--- src/rtl/pc_fetch_unit_if.sv ---
// Instruction-memory handshake between the fetch unit (master) and instruction memory (slave).
interface pc_fetch_unit_if #(
    parameter int DATA_W = 32
);
    logic [DATA_W-1:0] Imem_Addr;
    logic              Imem_Req;
    logic [DATA_W-1:0] Imem_Data;
    logic              Imem_Ready;

    modport master (
        output Imem_Addr,
        output Imem_Req,
        input  Imem_Data,
        input  Imem_Ready
    );

    modport slave (
        input  Imem_Addr,
        input  Imem_Req,
        output Imem_Data,
        output Imem_Ready
    );
endinterface

--- src/rtl/pc_fetch_unit.sv ---
// Program counter and instruction register for the multi-cycle core.
// Fetches are stalled until instruction memory answers; a timeout loads a NOOP.
module pc_fetch_unit #(
    parameter int                 DATA_W        = 32,
    parameter logic [DATA_W-1:0]  RESET_PC      = 32'h0000_0000,
    parameter int                 FETCH_TIMEOUT = 15
) (
    input  logic              CLK,
    input  logic              Reset,
    input  logic              Inst_Reg_Write,
    input  logic              PC_Write_Or,
    input  logic              PC_Write_And,
    input  logic [1:0]        PC_Selector_Source,
    input  logic [1:0]        BorN,
    input  logic              Zero,
    input  logic              Less,
    input  logic [DATA_W-1:0] ALU_Result,
    input  logic [DATA_W-1:0] ALU_Out,
    pc_fetch_unit_if.master   imem,
    output logic [5:0]        Opcode,
    output logic [4:0]        Rs,
    output logic [4:0]        Rt,
    output logic [4:0]        Rd,
    output logic [15:0]       Imm,
    output logic              Stall,
    output logic              Fetch_Error,
    output logic [31:0]       Instr_Count
);

    typedef enum logic {
        S_IDLE = 1'b0,
        S_WAIT = 1'b1
    } state_e;

    localparam logic [7:0] TIMEOUT_LAST = 8'(FETCH_TIMEOUT - 1);

    state_e            state_q, state_d;
    logic [7:0]        cnt_q, cnt_d;
    logic [DATA_W-1:0] pc_q, pc_d;
    logic [DATA_W-1:0] ir_q;
    logic              err_q;
    logic [31:0]       count_q;

    logic              stall_s;
    logic              req_s;
    logic              fetch_done_s;
    logic              timeout_s;
    logic              taken_s;
    logic              pc_we_s;

    // Fetch FSM next state, handshake outputs and fetch events
    always_comb begin
        state_d      = state_q;
        cnt_d        = cnt_q;
        stall_s      = 1'b0;
        req_s        = 1'b0;
        fetch_done_s = 1'b0;
        timeout_s    = 1'b0;
        case (state_q)
            S_IDLE: begin
                req_s = Inst_Reg_Write;
                if (Inst_Reg_Write && imem.Imem_Ready) begin
                    fetch_done_s = 1'b1;
                end else if (Inst_Reg_Write) begin
                    stall_s = 1'b1;
                    state_d = S_WAIT;
                end else begin
                    state_d = S_IDLE;
                end
            end
            S_WAIT: begin
                req_s = 1'b1;
                if (imem.Imem_Ready) begin
                    fetch_done_s = 1'b1;
                    cnt_d        = 8'd0;
                    state_d      = S_IDLE;
                end else if (cnt_q == TIMEOUT_LAST) begin
                    // Last wait cycle: give up, stay stalled so no PC write slips through
                    stall_s   = 1'b1;
                    timeout_s = 1'b1;
                    cnt_d     = 8'd0;
                    state_d   = S_IDLE;
                end else begin
                    stall_s = 1'b1;
                    cnt_d   = cnt_q + 8'd1;
                end
            end
            default: begin
                state_d = S_IDLE;
                cnt_d   = 8'd0;
            end
        endcase
    end

    // Branch resolution and PC next-value selection
    always_comb begin
        taken_s = 1'b0;
        pc_d    = pc_q;
        case (BorN)
            2'b00:   taken_s = Zero;
            2'b01:   taken_s = !Zero;
            2'b10:   taken_s = Less;
            2'b11:   taken_s = Less | Zero;
            default: taken_s = 1'b0;
        endcase
        pc_we_s = PC_Write_Or | (PC_Write_And & taken_s);
        if (pc_we_s && !stall_s) begin
            case (PC_Selector_Source)
                2'b00:   pc_d = ALU_Result;
                2'b01:   pc_d = ALU_Out;
                2'b10:   pc_d = {pc_q[DATA_W-1:28], ir_q[25:0], 2'b00};
                2'b11:   pc_d = pc_q;
                default: pc_d = pc_q;
            endcase
        end else begin
            pc_d = pc_q;
        end
    end

    // State, PC, IR, error flag and instruction counter
    always_ff @(posedge CLK) begin
        if (Reset) begin
            state_q <= S_IDLE;
            cnt_q   <= 8'd0;
            pc_q    <= RESET_PC;
            ir_q    <= '0;
            err_q   <= 1'b0;
            count_q <= 32'd0;
        end else begin
            state_q <= state_d;
            cnt_q   <= cnt_d;
            pc_q    <= pc_d;
            if (fetch_done_s) begin
                ir_q    <= imem.Imem_Data;
                count_q <= count_q + 32'd1;
            end else if (timeout_s) begin
                ir_q  <= '0;
                err_q <= 1'b1;
            end else begin
                ir_q <= ir_q;
            end
        end
    end

    assign imem.Imem_Addr = pc_q;
    assign imem.Imem_Req  = req_s;
    assign Stall          = stall_s;
    assign Opcode         = ir_q[31:26];
    assign Rs             = ir_q[25:21];
    assign Rt             = ir_q[20:16];
    assign Rd             = ir_q[15:11];
    assign Imm            = ir_q[15:0];
    assign Fetch_Error    = err_q;
    assign Instr_Count    = count_q;

endmodule

--- src/flat_wrapper.sv ---
// flat-port wrapper written by rule: the top's interface ports become plain ports
module pc_fetch_unit_flat 
#(
    parameter int                 DATA_W        = 32,
    parameter logic [DATA_W-1:0]  RESET_PC      = 32'h0000_0000,
    parameter int                 FETCH_TIMEOUT = 15
)
  (CLK, Reset, Inst_Reg_Write, PC_Write_Or, PC_Write_And, PC_Selector_Source, BorN, Zero, Less, ALU_Result, ALU_Out, Opcode, Rs, Rt, Rd, Imm, Stall, Fetch_Error, Instr_Count, imem_Imem_Addr, imem_Imem_Req, imem_Imem_Data, imem_Imem_Ready);
  pc_fetch_unit_if #(.DATA_W(DATA_W)) imem_i ();
  input  logic CLK;
  input  logic Reset;
  input  logic Inst_Reg_Write;
  input  logic PC_Write_Or;
  input  logic PC_Write_And;
  input  logic [1:0] PC_Selector_Source;
  input  logic [1:0] BorN;
  input  logic Zero;
  input  logic Less;
  input  logic [DATA_W-1:0] ALU_Result;
  input  logic [DATA_W-1:0] ALU_Out;
  output logic [5:0] Opcode;
  output logic [4:0] Rs;
  output logic [4:0] Rt;
  output logic [4:0] Rd;
  output logic [15:0] Imm;
  output logic Stall;
  output logic Fetch_Error;
  output logic [31:0] Instr_Count;
  output wire logic [$bits(imem_i.Imem_Addr)-1:0] imem_Imem_Addr;
  output wire logic [$bits(imem_i.Imem_Req)-1:0] imem_Imem_Req;
  input wire logic [$bits(imem_i.Imem_Data)-1:0] imem_Imem_Data;
  input wire logic [$bits(imem_i.Imem_Ready)-1:0] imem_Imem_Ready;
  assign imem_Imem_Addr = imem_i.Imem_Addr;
  assign imem_Imem_Req = imem_i.Imem_Req;
  assign imem_i.Imem_Data = imem_Imem_Data;
  assign imem_i.Imem_Ready = imem_Imem_Ready;
  pc_fetch_unit #(.DATA_W(DATA_W), .RESET_PC(RESET_PC), .FETCH_TIMEOUT(FETCH_TIMEOUT)) u_core (.CLK(CLK), .Reset(Reset), .Inst_Reg_Write(Inst_Reg_Write), .PC_Write_Or(PC_Write_Or), .PC_Write_And(PC_Write_And), .PC_Selector_Source(PC_Selector_Source), .BorN(BorN), .Zero(Zero), .Less(Less), .ALU_Result(ALU_Result), .ALU_Out(ALU_Out), .imem(imem_i), .Opcode(Opcode), .Rs(Rs), .Rt(Rt), .Rd(Rd), .Imm(Imm), .Stall(Stall), .Fetch_Error(Fetch_Error), .Instr_Count(Instr_Count));
endmodule
--- config.mk ---
export PLATFORM = ihp-sg13g2
export DESIGN_NAME = pc_fetch_unit_flat
export DESIGN_NICKNAME = d
export VERILOG_FILES = /design/src/rtl/pc_fetch_unit_if.sv /design/src/rtl/pc_fetch_unit.sv /design/src/flat_wrapper.sv
export SDC_FILE = /design/constraint.sdc
export NUM_CORES = 1
export LEC_CHECK = 0
export ABC_AREA = 1
export BUFFER_PORTS_ARGS = -buffer_cell sg13g2_buf_4
export CORE_UTILIZATION = 40
export CTS_BUF_LIST = sg13g2_buf_4 sg13g2_buf_8
export CTS_CLUSTER_DIAMETER = 60
export DETAILED_ROUTE_END_ITERATION = 10
export PLACE_DENSITY = 0.78
export SLEW_MARGIN = 20
export SYNTH_ARGS = -nofsm -noshare
export SYNTH_HDL_FRONTEND = slang
export SYNTH_SLANG_ARGS = --single-unit
--- constraint.sdc ---
create_clock -name CLK -period 1.8 [get_ports CLK]
set_input_delay 0.36 -clock CLK [delete_from_list [all_inputs] [get_ports CLK]]
set_output_delay 0.36 -clock CLK [all_outputs]
set_load 0.05 [all_outputs]
# Word level (Yosys, flattened, before mapping)
# Cells that the tools add are included.
# word_totals
regBits,106
elab_cells,53
input_bits,108
out_inout_bits,104
# op_classes
bitwise_logic,7
add_sub_neg,2
mux,20
reduce_logical,10
n_eq_ne,7
# ops
cell,n
$pmux 32 s3,1
$mux 32,2
$add 32x1->32 const B,1
$mux 8,2
$mux 1,10
$add 8x1->8 const B,1
$eq 2x2->1 const B,4
$eq 8x4->1 const B,1
$pmux 1 s2,4
$eq 2x1->1 const B,2
$logic_not 2->1,2
$not 1->1,4
$pmux 1 s4,1
$reduce_and 2->1,2
$reduce_and 3->1,1
$logic_and 1x1->1,2
$logic_not 1->1,2
$or 1x1->1,2
$reduce_bool 2->1,1
$and 1x1->1,1

# Logic depth before layout (Yosys ltp)
# Gate-level depths: netlist (run 1).
# logic_depth
word_depth,6
mapped_depth,17

# Worst setup path before layout (run 1)
# No wires, ideal clock.
# synth_path
path_kind,input -> register
from,input port imem_Imem_Ready
to,register u_core.count_q[30] (netlist: u_core.Instr_Count[30])
t_required_ns,1.680
path_stages,13
setup_ns,0.120
slack_ns,0.013
t_arrival_ns,1.667
path_cell_list,inv_1 nor2_2 buf_8 nand3_1 nor3_2 nand4_1 nor3_2 nand4_1 buf_4 nor3_2 nand3_1 nand2b_1 nor2b_2
# synth_between
elab_chain_len,3
elab_cells_between_ends,4
classes_between,3 x mux; 1 x reduce/logical
# synth_rtl
element,line,source
"start, declared",flat_wrapper.sv:32,input wire logic [$bits(imem_i.Imem_Ready)-1:0] imem_Imem_Ready;
$logic_and 1x1->1,pc_fetch_unit.sv:62,if (Inst_Reg_Write && imem.Imem_Ready) begin
$mux 1,pc_fetch_unit.sv:62,
$pmux 1 s2 (*),pc_fetch_unit.sv:59,case (state_q)
"end signal, assigned",pc_fetch_unit.sv:135,count_q <= count_q + 32'd1;
"end, declared",pc_fetch_unit.sv:42,logic [31:0] count_q;
# Mark *: on every way between the ends. The rest lies on a longest branch, timed or not.
# A chain may end at the register's enable or synchronous reset.

# Worst setup path after layout (run 1)
# layout_path
from,register u_core.state_q
to,register u_core.count_q[30] (netlist: u_core.Instr_Count[30])
# layout_between
elab_chain_len,2
# layout_rtl
element,line,source
"start, declared",pc_fetch_unit.sv:37,"state_e state_q, state_d;"
"start signal, assigned",pc_fetch_unit.sv:130,state_q <= state_d;
$not 1->1,pc_fetch_unit.sv:59,
$pmux 1 s2 (*),pc_fetch_unit.sv:59,
# Marks and branches as above.

==> results.toml, run 1 <==
[power_and_ir_drop]
p_sw_mw = 1.020
power_mw = 5.330
clkPwrFrac_pct = 23.8
seq_power_share_pct = 63.0
p_per_area_nw_per_um2 = 395.1
ir_worst_vdd_uv = 6177
internal-power_mw = 4.310
pwr-share-comb_pct = 13.2
leakage_nw = 625.4
swShare_pct = 19.14

[layout]
final_common_cell = "buf_4"
multiInputGateArea_um2 = 3290
postLayoutCoreUtil_pct = 61.10
regArea_um2 = 5193
drive_gt1_share_pct = 26.98
n_antenna_cell = 0
fin_nets = 1012
layout_common_cells = "212 x buf_4, 106 x dfrbpq_1, 106 x tiehi, 79 x nor2_1, 53 x inv_1"
fin_cells = 908
area_growth_pct = 49.09
nFillCells = 1176

[status]
violations = "max-fanout violations"
status = "complete, but fails checks"

[clock_tree]
clk_transition_reported_paths_ns = 0.03
htree_levels = 4
numClockSinks = 106
cts-buffers-inserted = 17
cts_root_buf = "buf_8"
insertion_delay_ns = 0.23
cts_tree = "done"
cts_setup_buffers = 0
cts.path.max_buffers = 2

[global_route]
grt_max_degree = 17
grt_pass1_vias = 4967
track_usage_pct = 8.929
grt_overflow = 0
grt_first_pass_wirelength_um = 34370
antenna_found_initial = 0

[timing]
tightestPinTransition_ns = 0.3781
final.period_utilization_pct = 91.10
hold_viol = 0
max_slew_margin_pct = 84.92
hold-worst-slack_ns = 0.2906
setup_viol = 0
setup_tns_ns = 0
slew_viol_final = 0
clock_skew_ns = 0.006200
layout_min_cycle_time_ns = 1.640
rsz0062_at_grt = "false"
drv_fanout = 1
max_clock_freq_mhz = 609.8

[floorplanning]
fp.coreArea_um2 = 22080
pin_count = 212
dieHeight_um = 185.4
die_area_um2 = 34370
num_rows = 39
tap_cells = 0
die_width_um = 185.4
start_util_pct = 40.98

[detailed_routing]
wl_per_cell_um = 25.03
route.detailed.drc = 0
firstDrtPassIters = 4
ant_nets = 0
first_iter_violations = 234
wl_um = 22730
post_drt_via_cell_ratio = 5.215
vias = 4735

[synth]
syn_avg_cell_area_um2 = 16.48
synth_mux_area_share_pct = 0
yosys.area_share.xor_xnor_pct = 0.1604
synth_seq_cells = 106
synth-simple-area-share_pct = 19.63
synth_area_um2 = 9048
ys_seq_area_share_pct = 57.40
yosys_warnings = 1
synth_comb_area_leader = "simple AND/OR/NAND/NOR gates"
yosysUniqueCellTypes = 25
synth_compound_area_share_pct = 16.43
syn_inst = 549

[setup_path]
r2r_slack_ns = 0.16
crit_required_ns = 1.92
critPathMaxStageDelay_ns = 0.25
path_cells = "nor2_2 > nor2_2 > nand3_1 > nor3_2 > nand4_1 > nor3_2 > nand4_1 > buf_1 > nor3_2 > buf_1 > nand4_1 > nand2_1 > nor2b_2"
endpoint_kind = "flop"
path_buf_inv = 2
slowest_stage = "dfrbpq_1"
worstPathMaxFanout = 6
crit_arrival_ns = 1.76
worst-setup-path-type = "flop to flop"
worstSetupStartpointType = "flop"
path_delay_family = "simple AND/OR/NAND/NOR gates"

[min_path]
hp-class = "flop to flop"

[place]
post-place-cells = 885
place_congestion = 0.6077
hpwl_um = 19070
port_buffers = 211

[job]
drv_cap = 0
## area by class of cell
cell class / instances / share of cell area, %
Multi-Input combinational cell: 355 / 24.38
Inverter: 47 / 1.896
Sequential cell: 106 / 38.49
Tie cell: 106 / 5.703
Timing Repair Buffer: 271 / 26.31
Clock buffer: 17 / 2.972
Clock inverter: 6 / 0.2421
## synth_stat cells
cell      instances  area share [%]
a221oi_1         25             4.0
a22oi_1          38             4.6
nor2b_1           9            0.90
o21ai_1          35             3.5
a21o_1            1            0.14
nor4_1            3            0.36
inv_1            47             2.8
nor2_2            2            0.24
nand4_1           9             1.1
tiehi             1           0.080
and2_1           26             2.6
nor2_1           79             6.3
buf_4             1            0.16
nor3_1           34             3.4
buf_1            38             3.0
buf_8             1            0.26
dfrbpq_1        106              57
a21oi_1          42             4.2
nor2b_2           1            0.14
nand2b_1          2            0.20
nand3_1           7            0.70
xor2_1            1            0.16
nor3_2            3            0.54
and3_1            1            0.14
nand2_1          37             3.0
## through the flow
step           worst slack [ns]  instance area [um^2]
6_report                 0.1601                 13490
5_1_grt                0.002454                 13490
4_1_cts                  0.1579                 13480
3_5_place_dp            0.01737                 13050
3_3_place_gp            0.05261                 13050
2_1_floorplan           0.01330                  9810
## metal layers
layer	vias up	GRT usage (%)	wire, um
Metal4	0	0	170
Metal1	2590	-	-
Metal2	2099	20.56	11650
Metal3	46	15.59	10910
Metal5	-	0	0
## state kept, by name, summed over array words and instances, names as in the netlist
signal	cells
u_core.cnt_q	8
u_core.Instr_Count	32
u_core.imem.Imem_Addr	32
u_core.Fetch_Error	1
u_core.ir_q	32
u_core.state_q	1
## what timing repair did
| action | CTS | global route |
|---|---|---|
| endpoints found under the setup margin | 0 | 3 |
| hold buffers | 0 | 0 |
| gates resized for setup | 0 | 2 |
| hold endpoints to repair | 0 | 0 |
## kinds of logic after synthesis
family,count (synthesis)
flops,106
compound gates,141
simple gates,213
other cells,1
xor+xnor,1
buf+inv,87
## worst register-to-register path, stage by stage, from the launching register on
cell	delay [ns]
dfrbpq_1	0.25
nor2_2	0.08
nor2_2	0.07
nand3_1	0.12
nor3_2	0.11
nand4_1	0.16
nor3_2	0.12
nand4_1	0.10
buf_1	0.11
nor3_2	0.11
buf_1	0.12
nand4_1	0.09
nand2_1	0.06
nor2b_2	0.03
## worst paths after layout
check / cells after the start / from / to
worst max-delay path: 13 / u_core.state_q / u_core.Instr_Count[30]
worst min-delay path: 2 / u_core.imem.Imem_Addr[27] / u_core.imem.Imem_Addr[27]
worst max register to register: 13 / u_core.state_q / u_core.Instr_Count[30]
worst min register to register: 2 / u_core.imem.Imem_Addr[27] / u_core.imem.Imem_Addr[27]
## power by group through the flow
| stage | registers (mW) | clock network (mW) | logic [mW] |
|---|---|---|---|
| floorplan | 3.54 | 0 | 0.202 |
| global placement | 3.39 | 0 | 0.694 |
| detailed placement | 3.39 | 0 | 0.700 |
| CTS | 3.36 | 1.29 | 0.702 |
| global route | 3.37 | 1.38 | 0.752 |
| finish | 3.36 | 1.27 | 0.704 |
(Power assumes the default switching activity.)
==> run 2, diff against run 1 <==
GPL_TIMING_DRIVEN = 0   (was not set)
PLACE_DENSITY = 0.75   (was 0.78)
clock period = 1.6 ns   (was 1.8 ns; I/O delays follow)
==> results.toml, run 2 (synthesized netlist as in run 1, its figures left out) <==
[global_route]
grt_max_degree = 17
antenna_found_initial = 0
grt_overflow = 0
grt_first_pass_wirelength_um = 37320
grt_pass1_vias = 5256
track_usage_pct = 9.878

[clock_tree]
postCtsHoldBufs = 0
htree_levels = 4
insertion_delay_ns = 0.24
cts-buffers-inserted = 17
cts_tree = "done"
cts.path.max_buffers = 2
clk_transition_reported_paths_ns = 0.04
cts_root_buf = "buf_8"
numClockSinks = 106

[setup_path]
endpoint_kind = "flop"
critPathMaxStageDelay_ns = 0.19
worstPathMaxFanout = 4
path_cells = "nor2_2 > nor2_2 > buf_8 > nand3_1 > nor3_2 > nand4_1 > nor3_2 > nand4_1 > buf_4 > nor3_2 > nand3_1 > nand2b_1 > nor2b_2"
worst-setup-path-type = "flop to flop"
crit_required_ns = 1.72
crit_path_frequent_cell = "nor3_2"
worstSetupStartpointType = "flop"
slowest_stage = "dfrbpq_2"
crit_arrival_ns = 1.75

[detailed_routing]
route.detailed.drc = 0
drt-metal2-wl_um = 13040
post_drt_via_cell_ratio = 5.178
first_iter_violations = 276
wl_metal3_um = 11710
firstDrtPassIters = 4
ant_nets = 0
wl_per_cell_um = 26.10
wl_um = 25160
route.metal4.wl_um = 411
vias = 4992

[place]
port_buffers = 210
hpwl_um = 20170
post-place-cells = 895
place_congestion = 0.6021
dpl_cell_area_um2 = 13110

[job]
drv_cap = 0

[status]
status = "complete, but fails checks"
violations = "max-fanout violations, negative setup slack"

[layout]
area_growth_pct = 55.36
drive_gt1_share_pct = 29.36
n_antenna_cell = 0
final_area_um2 = 14060
fin_cells = 964
layout_common_cells = "215 x buf_4, 106 x tiehi, 102 x dfrbpq_1, 97 x buf_1, 73 x nor2_1"
postLayoutCoreUtil_pct = 63.68
nFillCells = 1157
fin_nets = 1059
final_common_cell = "buf_4"

[floorplanning]
die_area_um2 = 34370
tap_cells = 0
num_rows = 39
start_util_pct = 40.98
fp.coreArea_um2 = 22080
pin_count = 212
dieHeight_um = 185.4
die_width_um = 185.4

[timing]
tightestPinTransition_ns = 0.3174
final.period_utilization_pct = 102.4
clock_skew_ns = 0.005586
setup_viol = 6
drv_fanout = 1
slew_viol_final = 0
layout_min_cycle_time_ns = 1.638
rsz0062_at_grt = "true"
final.setup.worst_slack_ns = -0.03787
max_slew_margin_pct = 87.34
hold_viol = 0
setup_tns_ns = -0.1587
max_clock_freq_mhz = 610.5

[power_and_ir_drop]
ir_worst_vdd_uv = 8006
power_mw = 6.070
leakage_nw = 594.2
p_per_area_nw_per_um2 = 431.8

[min_path]
hp-class = "input pin to flop"
run 2: timing repair:
action / CTS / global route
pin swaps: 13 / 18
endpoints found under the setup margin: 20 / 61
setup buffers: 34 / 10
resized for setup: 17 / 30
run 2: final cells by class:
cell class | count | area [um^2] | share of cell area, %
timing repair buffer | 279 | 3618 | 25.74
buffer | 39 | 290.3 | 2.065
tie | 106 | 769.3 | 5.472
clock buffer | 17 | 401.0 | 2.852
inverter | 47 | 272.2 | 1.936
clock inverter | 15 | 81.65 | 0.5808
sequential | 106 | 5200 | 36.99
multi-input combinational | 355 | 3426 | 24.37
run 2: routing by layer:
metal	vias up	GRT usage, %	part of all wire [%]
Metal3	74	16.62	47
Metal5	-	0	0
Metal4	0	0.07833	1.6
Metal1	2706	-	-
Metal2	2212	23.46	52
run 2: per-stage QoR:
stage	setup WS, ns	hold WS [ns]
after detailed placement	-0.6884	0.2856
final	-0.03787	0.2702
after global routing	-0.2378	0.2511
after CTS	-0.1137	0.2469
after global placement	-0.4546	0.2796
after floorplan	-0.1400	0.2794
run 2: worst max-delay path, delay by kind of cell (launching register included):
kind / cells / cell delay [ns]
and+or+nand+nor: 11 / 1.14
buffers and inverters: 2 / 0.20
DFF: 1 / 0.19
run 2: final timing paths:
check | end | from | cells after the start | slack [ns]
worst min-delay path | u_core.ir_q[18] | imem_Imem_Data[18] | 3 | 0.27
worst max register to register | u_core.Instr_Count[30] | u_core.state_q | 13 | -0.04
worst max-delay path | u_core.Instr_Count[30] | u_core.state_q | 13 | -0.04
worst min register to register | u_core.Fetch_Error | u_core.Fetch_Error | 2 | 0.29
run 2: where the power goes:
group | switching, mW | internal (mW)
clock | 0.663 | 0.804
combinational | 0.474 | 0.348
sequential | 0.0527 | 3.73
total | 1.19 | 4.88
==> run 3, diff against run 2 <==
BUFFER_PORTS_ARGS = not set   (was -buffer_cell sg13g2_buf_4)
CELL_PAD_IN_SITES_DETAIL_PLACEMENT = 1   (was not set)
CELL_PAD_IN_SITES_GLOBAL_PLACEMENT = 1   (was not set)
DONT_BUFFER_PORTS = 1   (was not set)
PLACE_DENSITY = 0.79   (was 0.75)
==> results.toml, run 3 (synthesized netlist as in run 1, its figures left out) <==
[clock_tree]
insertion_delay_ns = 0.23
cts.path.max_buffers = 2
numClockSinks = 106
cts_root_buf = "buf_8"
postCtsHoldBufs = 0
cts_tree = "done"
cts-buffers-inserted = 17
htree_levels = 4
clk_transition_reported_paths_ns = 0.04

[status]
status = "complete, but fails checks"
violations = "max-fanout violations, negative setup slack"

[floorplanning]
pin_count = 212
tap_cells = 0
fp.coreArea_um2 = 22080
die_area_um2 = 34370
num_rows = 39
die_width_um = 185.4
dieHeight_um = 185.4
start_util_pct = 40.98

[setup_path]
r2r_slack_ns = -0.22
r2r-start = "u_core.state_q"
crit_arrival_ns = 1.94
reg2reg_depth = 14
worstPathMaxFanout = 2
worstSetupStartpointType = "flop"
worst-setup-path-type = "flop to flop"
endpoint_kind = "flop"
r2r_end = "u_core.Instr_Count[30]"
crit_required_ns = 1.71

[timing]
final.setup.worst_slack_ns = -0.2248
hold-worst-slack_ns = 0.2172
drv_fanout = 1
setup_viol = 16
hold_viol = 0
clock_skew_ns = 0.004000
max_clock_freq_mhz = 548.0
setup_tns_ns = -2.163
final.period_utilization_pct = 114.1
max_slew_margin_pct = 85.83
rsz0062_at_grt = "true"
slew_viol_final = 0
layout_min_cycle_time_ns = 1.825
tightestPinTransition_ns = 0.3553

[layout]
fin_cells = 752
drive_gt1_share_pct = 10.11
fin_nets = 847
final_common_cell = "tiehi"
layout_common_cells = "106 x tiehi, 96 x dfrbpq_1, 94 x buf_1, 74 x nor2_1, 55 x inv_1"
final_area_um2 = 10980
n_antenna_cell = 0
area_growth_pct = 21.34
nFillCells = 1538
postLayoutCoreUtil_pct = 49.73

[min_path]
hold_path_depth = 2
hold_end = "u_core.ir_q[2]"
hp-class = "input pin to flop"
worstHoldStart = "imem_Imem_Data[2]"

[detailed_routing]
firstDrtPassIters = 4
post_drt_via_cell_ratio = 5.895
wl_per_cell_um = 33.61
vias = 4433
route.detailed.drc = 0
wl_um = 25270
ant_nets = 0
first_iter_violations = 266

[job]
drv_cap = 0

[global_route]
grt_first_pass_wirelength_um = 37200
grt_max_degree = 17
antenna_found_initial = 0
track_usage_pct = 9.824
grt_pass1_vias = 4705
grt_overflow = 0

[place]
post-place-cells = 685
place_ws_ns = -0.7489
port_buffers = 0
place_congestion = 0.6159
dpl_cell_area_um2 = 10060
hpwl_um = 20740

[power_and_ir_drop]
leakage_nw = 661.3
power_mw = 5.818
p_per_area_nw_per_um2 = 530.0
ir_worst_vdd_uv = 6827
## run 3: cell count changes in the layout (fill, tap and decap cells not counted), sizes merged
cell and change:
buf -212
## run 3: critical path, stage by stage, from the launching register on
cell and delay (ns):
dfrbpq_2 0.20, nor2_2 0.04, nor2_2 0.07, buf_8 0.08, buf_16 0.06, nand3_1 0.14, nor3_2 0.14, nand4_1 0.17
nor3_2 0.13, nand4_1 0.13, buf_4 0.12, nor3_2 0.09, nand3_1 0.14, nand2b_1 0.08, nor2b_2 0.11
## run 3: worst max path at each step
stage / startpoint / depth (start not counted) / slack (ns) / end
3_3_place_gp: u_core.Instr_Count[6] / 10 / -0.44 / u_core.Instr_Count[30]
4_1_cts: u_core.state_q / 14 / -0.24 / u_core.Instr_Count[30]
2_1_floorplan: Inst_Reg_Write / 13 / -0.14 / u_core.Instr_Count[30]
5_1_grt: u_core.Instr_Count[0] / 12 / -0.38 / u_core.Instr_Count[30]
3_5_place_dp: Inst_Reg_Write / 14 / -0.75 / u_core.Instr_Count[30]
6_report: u_core.state_q / 14 / -0.22 / u_core.Instr_Count[30]
## run 3: metal layers
| metal | vias up | track usage [%] | wire (um) |
|---|---|---|---|
| Metal4 | 0 | 0.05222 | 448 |
| Metal3 | 60 | 15.20 | 10920 |
| Metal1 | 2291 | - | - |
| Metal2 | 2082 | 25.07 | 13900 |
| Metal5 | - | 0 | 0 |
## run 3: cell type report
class / instances / area, um^2 / share of cell area (%)
buffer: 39 / 306.6 / 2.793
clock buffer: 17 / 401.0 / 3.652
clock inverter: 15 / 81.65 / 0.7437
inverter: 47 / 272.2 / 2.479
multi-input combinational: 355 / 3391 / 30.89
sequential: 106 / 5211 / 47.46
tie: 106 / 769.3 / 7.007
timing repair buffer: 67 / 546.1 / 4.974
## run 3: where the power goes
group	internal, mW	switching [mW]	total [mW]
combinational	0.113	0.239	0.352
clock	0.804	0.679	1.48
sequential	3.73	0.254	3.98
total	4.65	1.17	5.82
## run 3: repair_timing
item                       4_1_cts  5_1_grt
gates cloned                     0        0
setup buffers                   22       16
setup endpoints to repair       48       67
resized for setup               31       15
pin swaps                       15       13
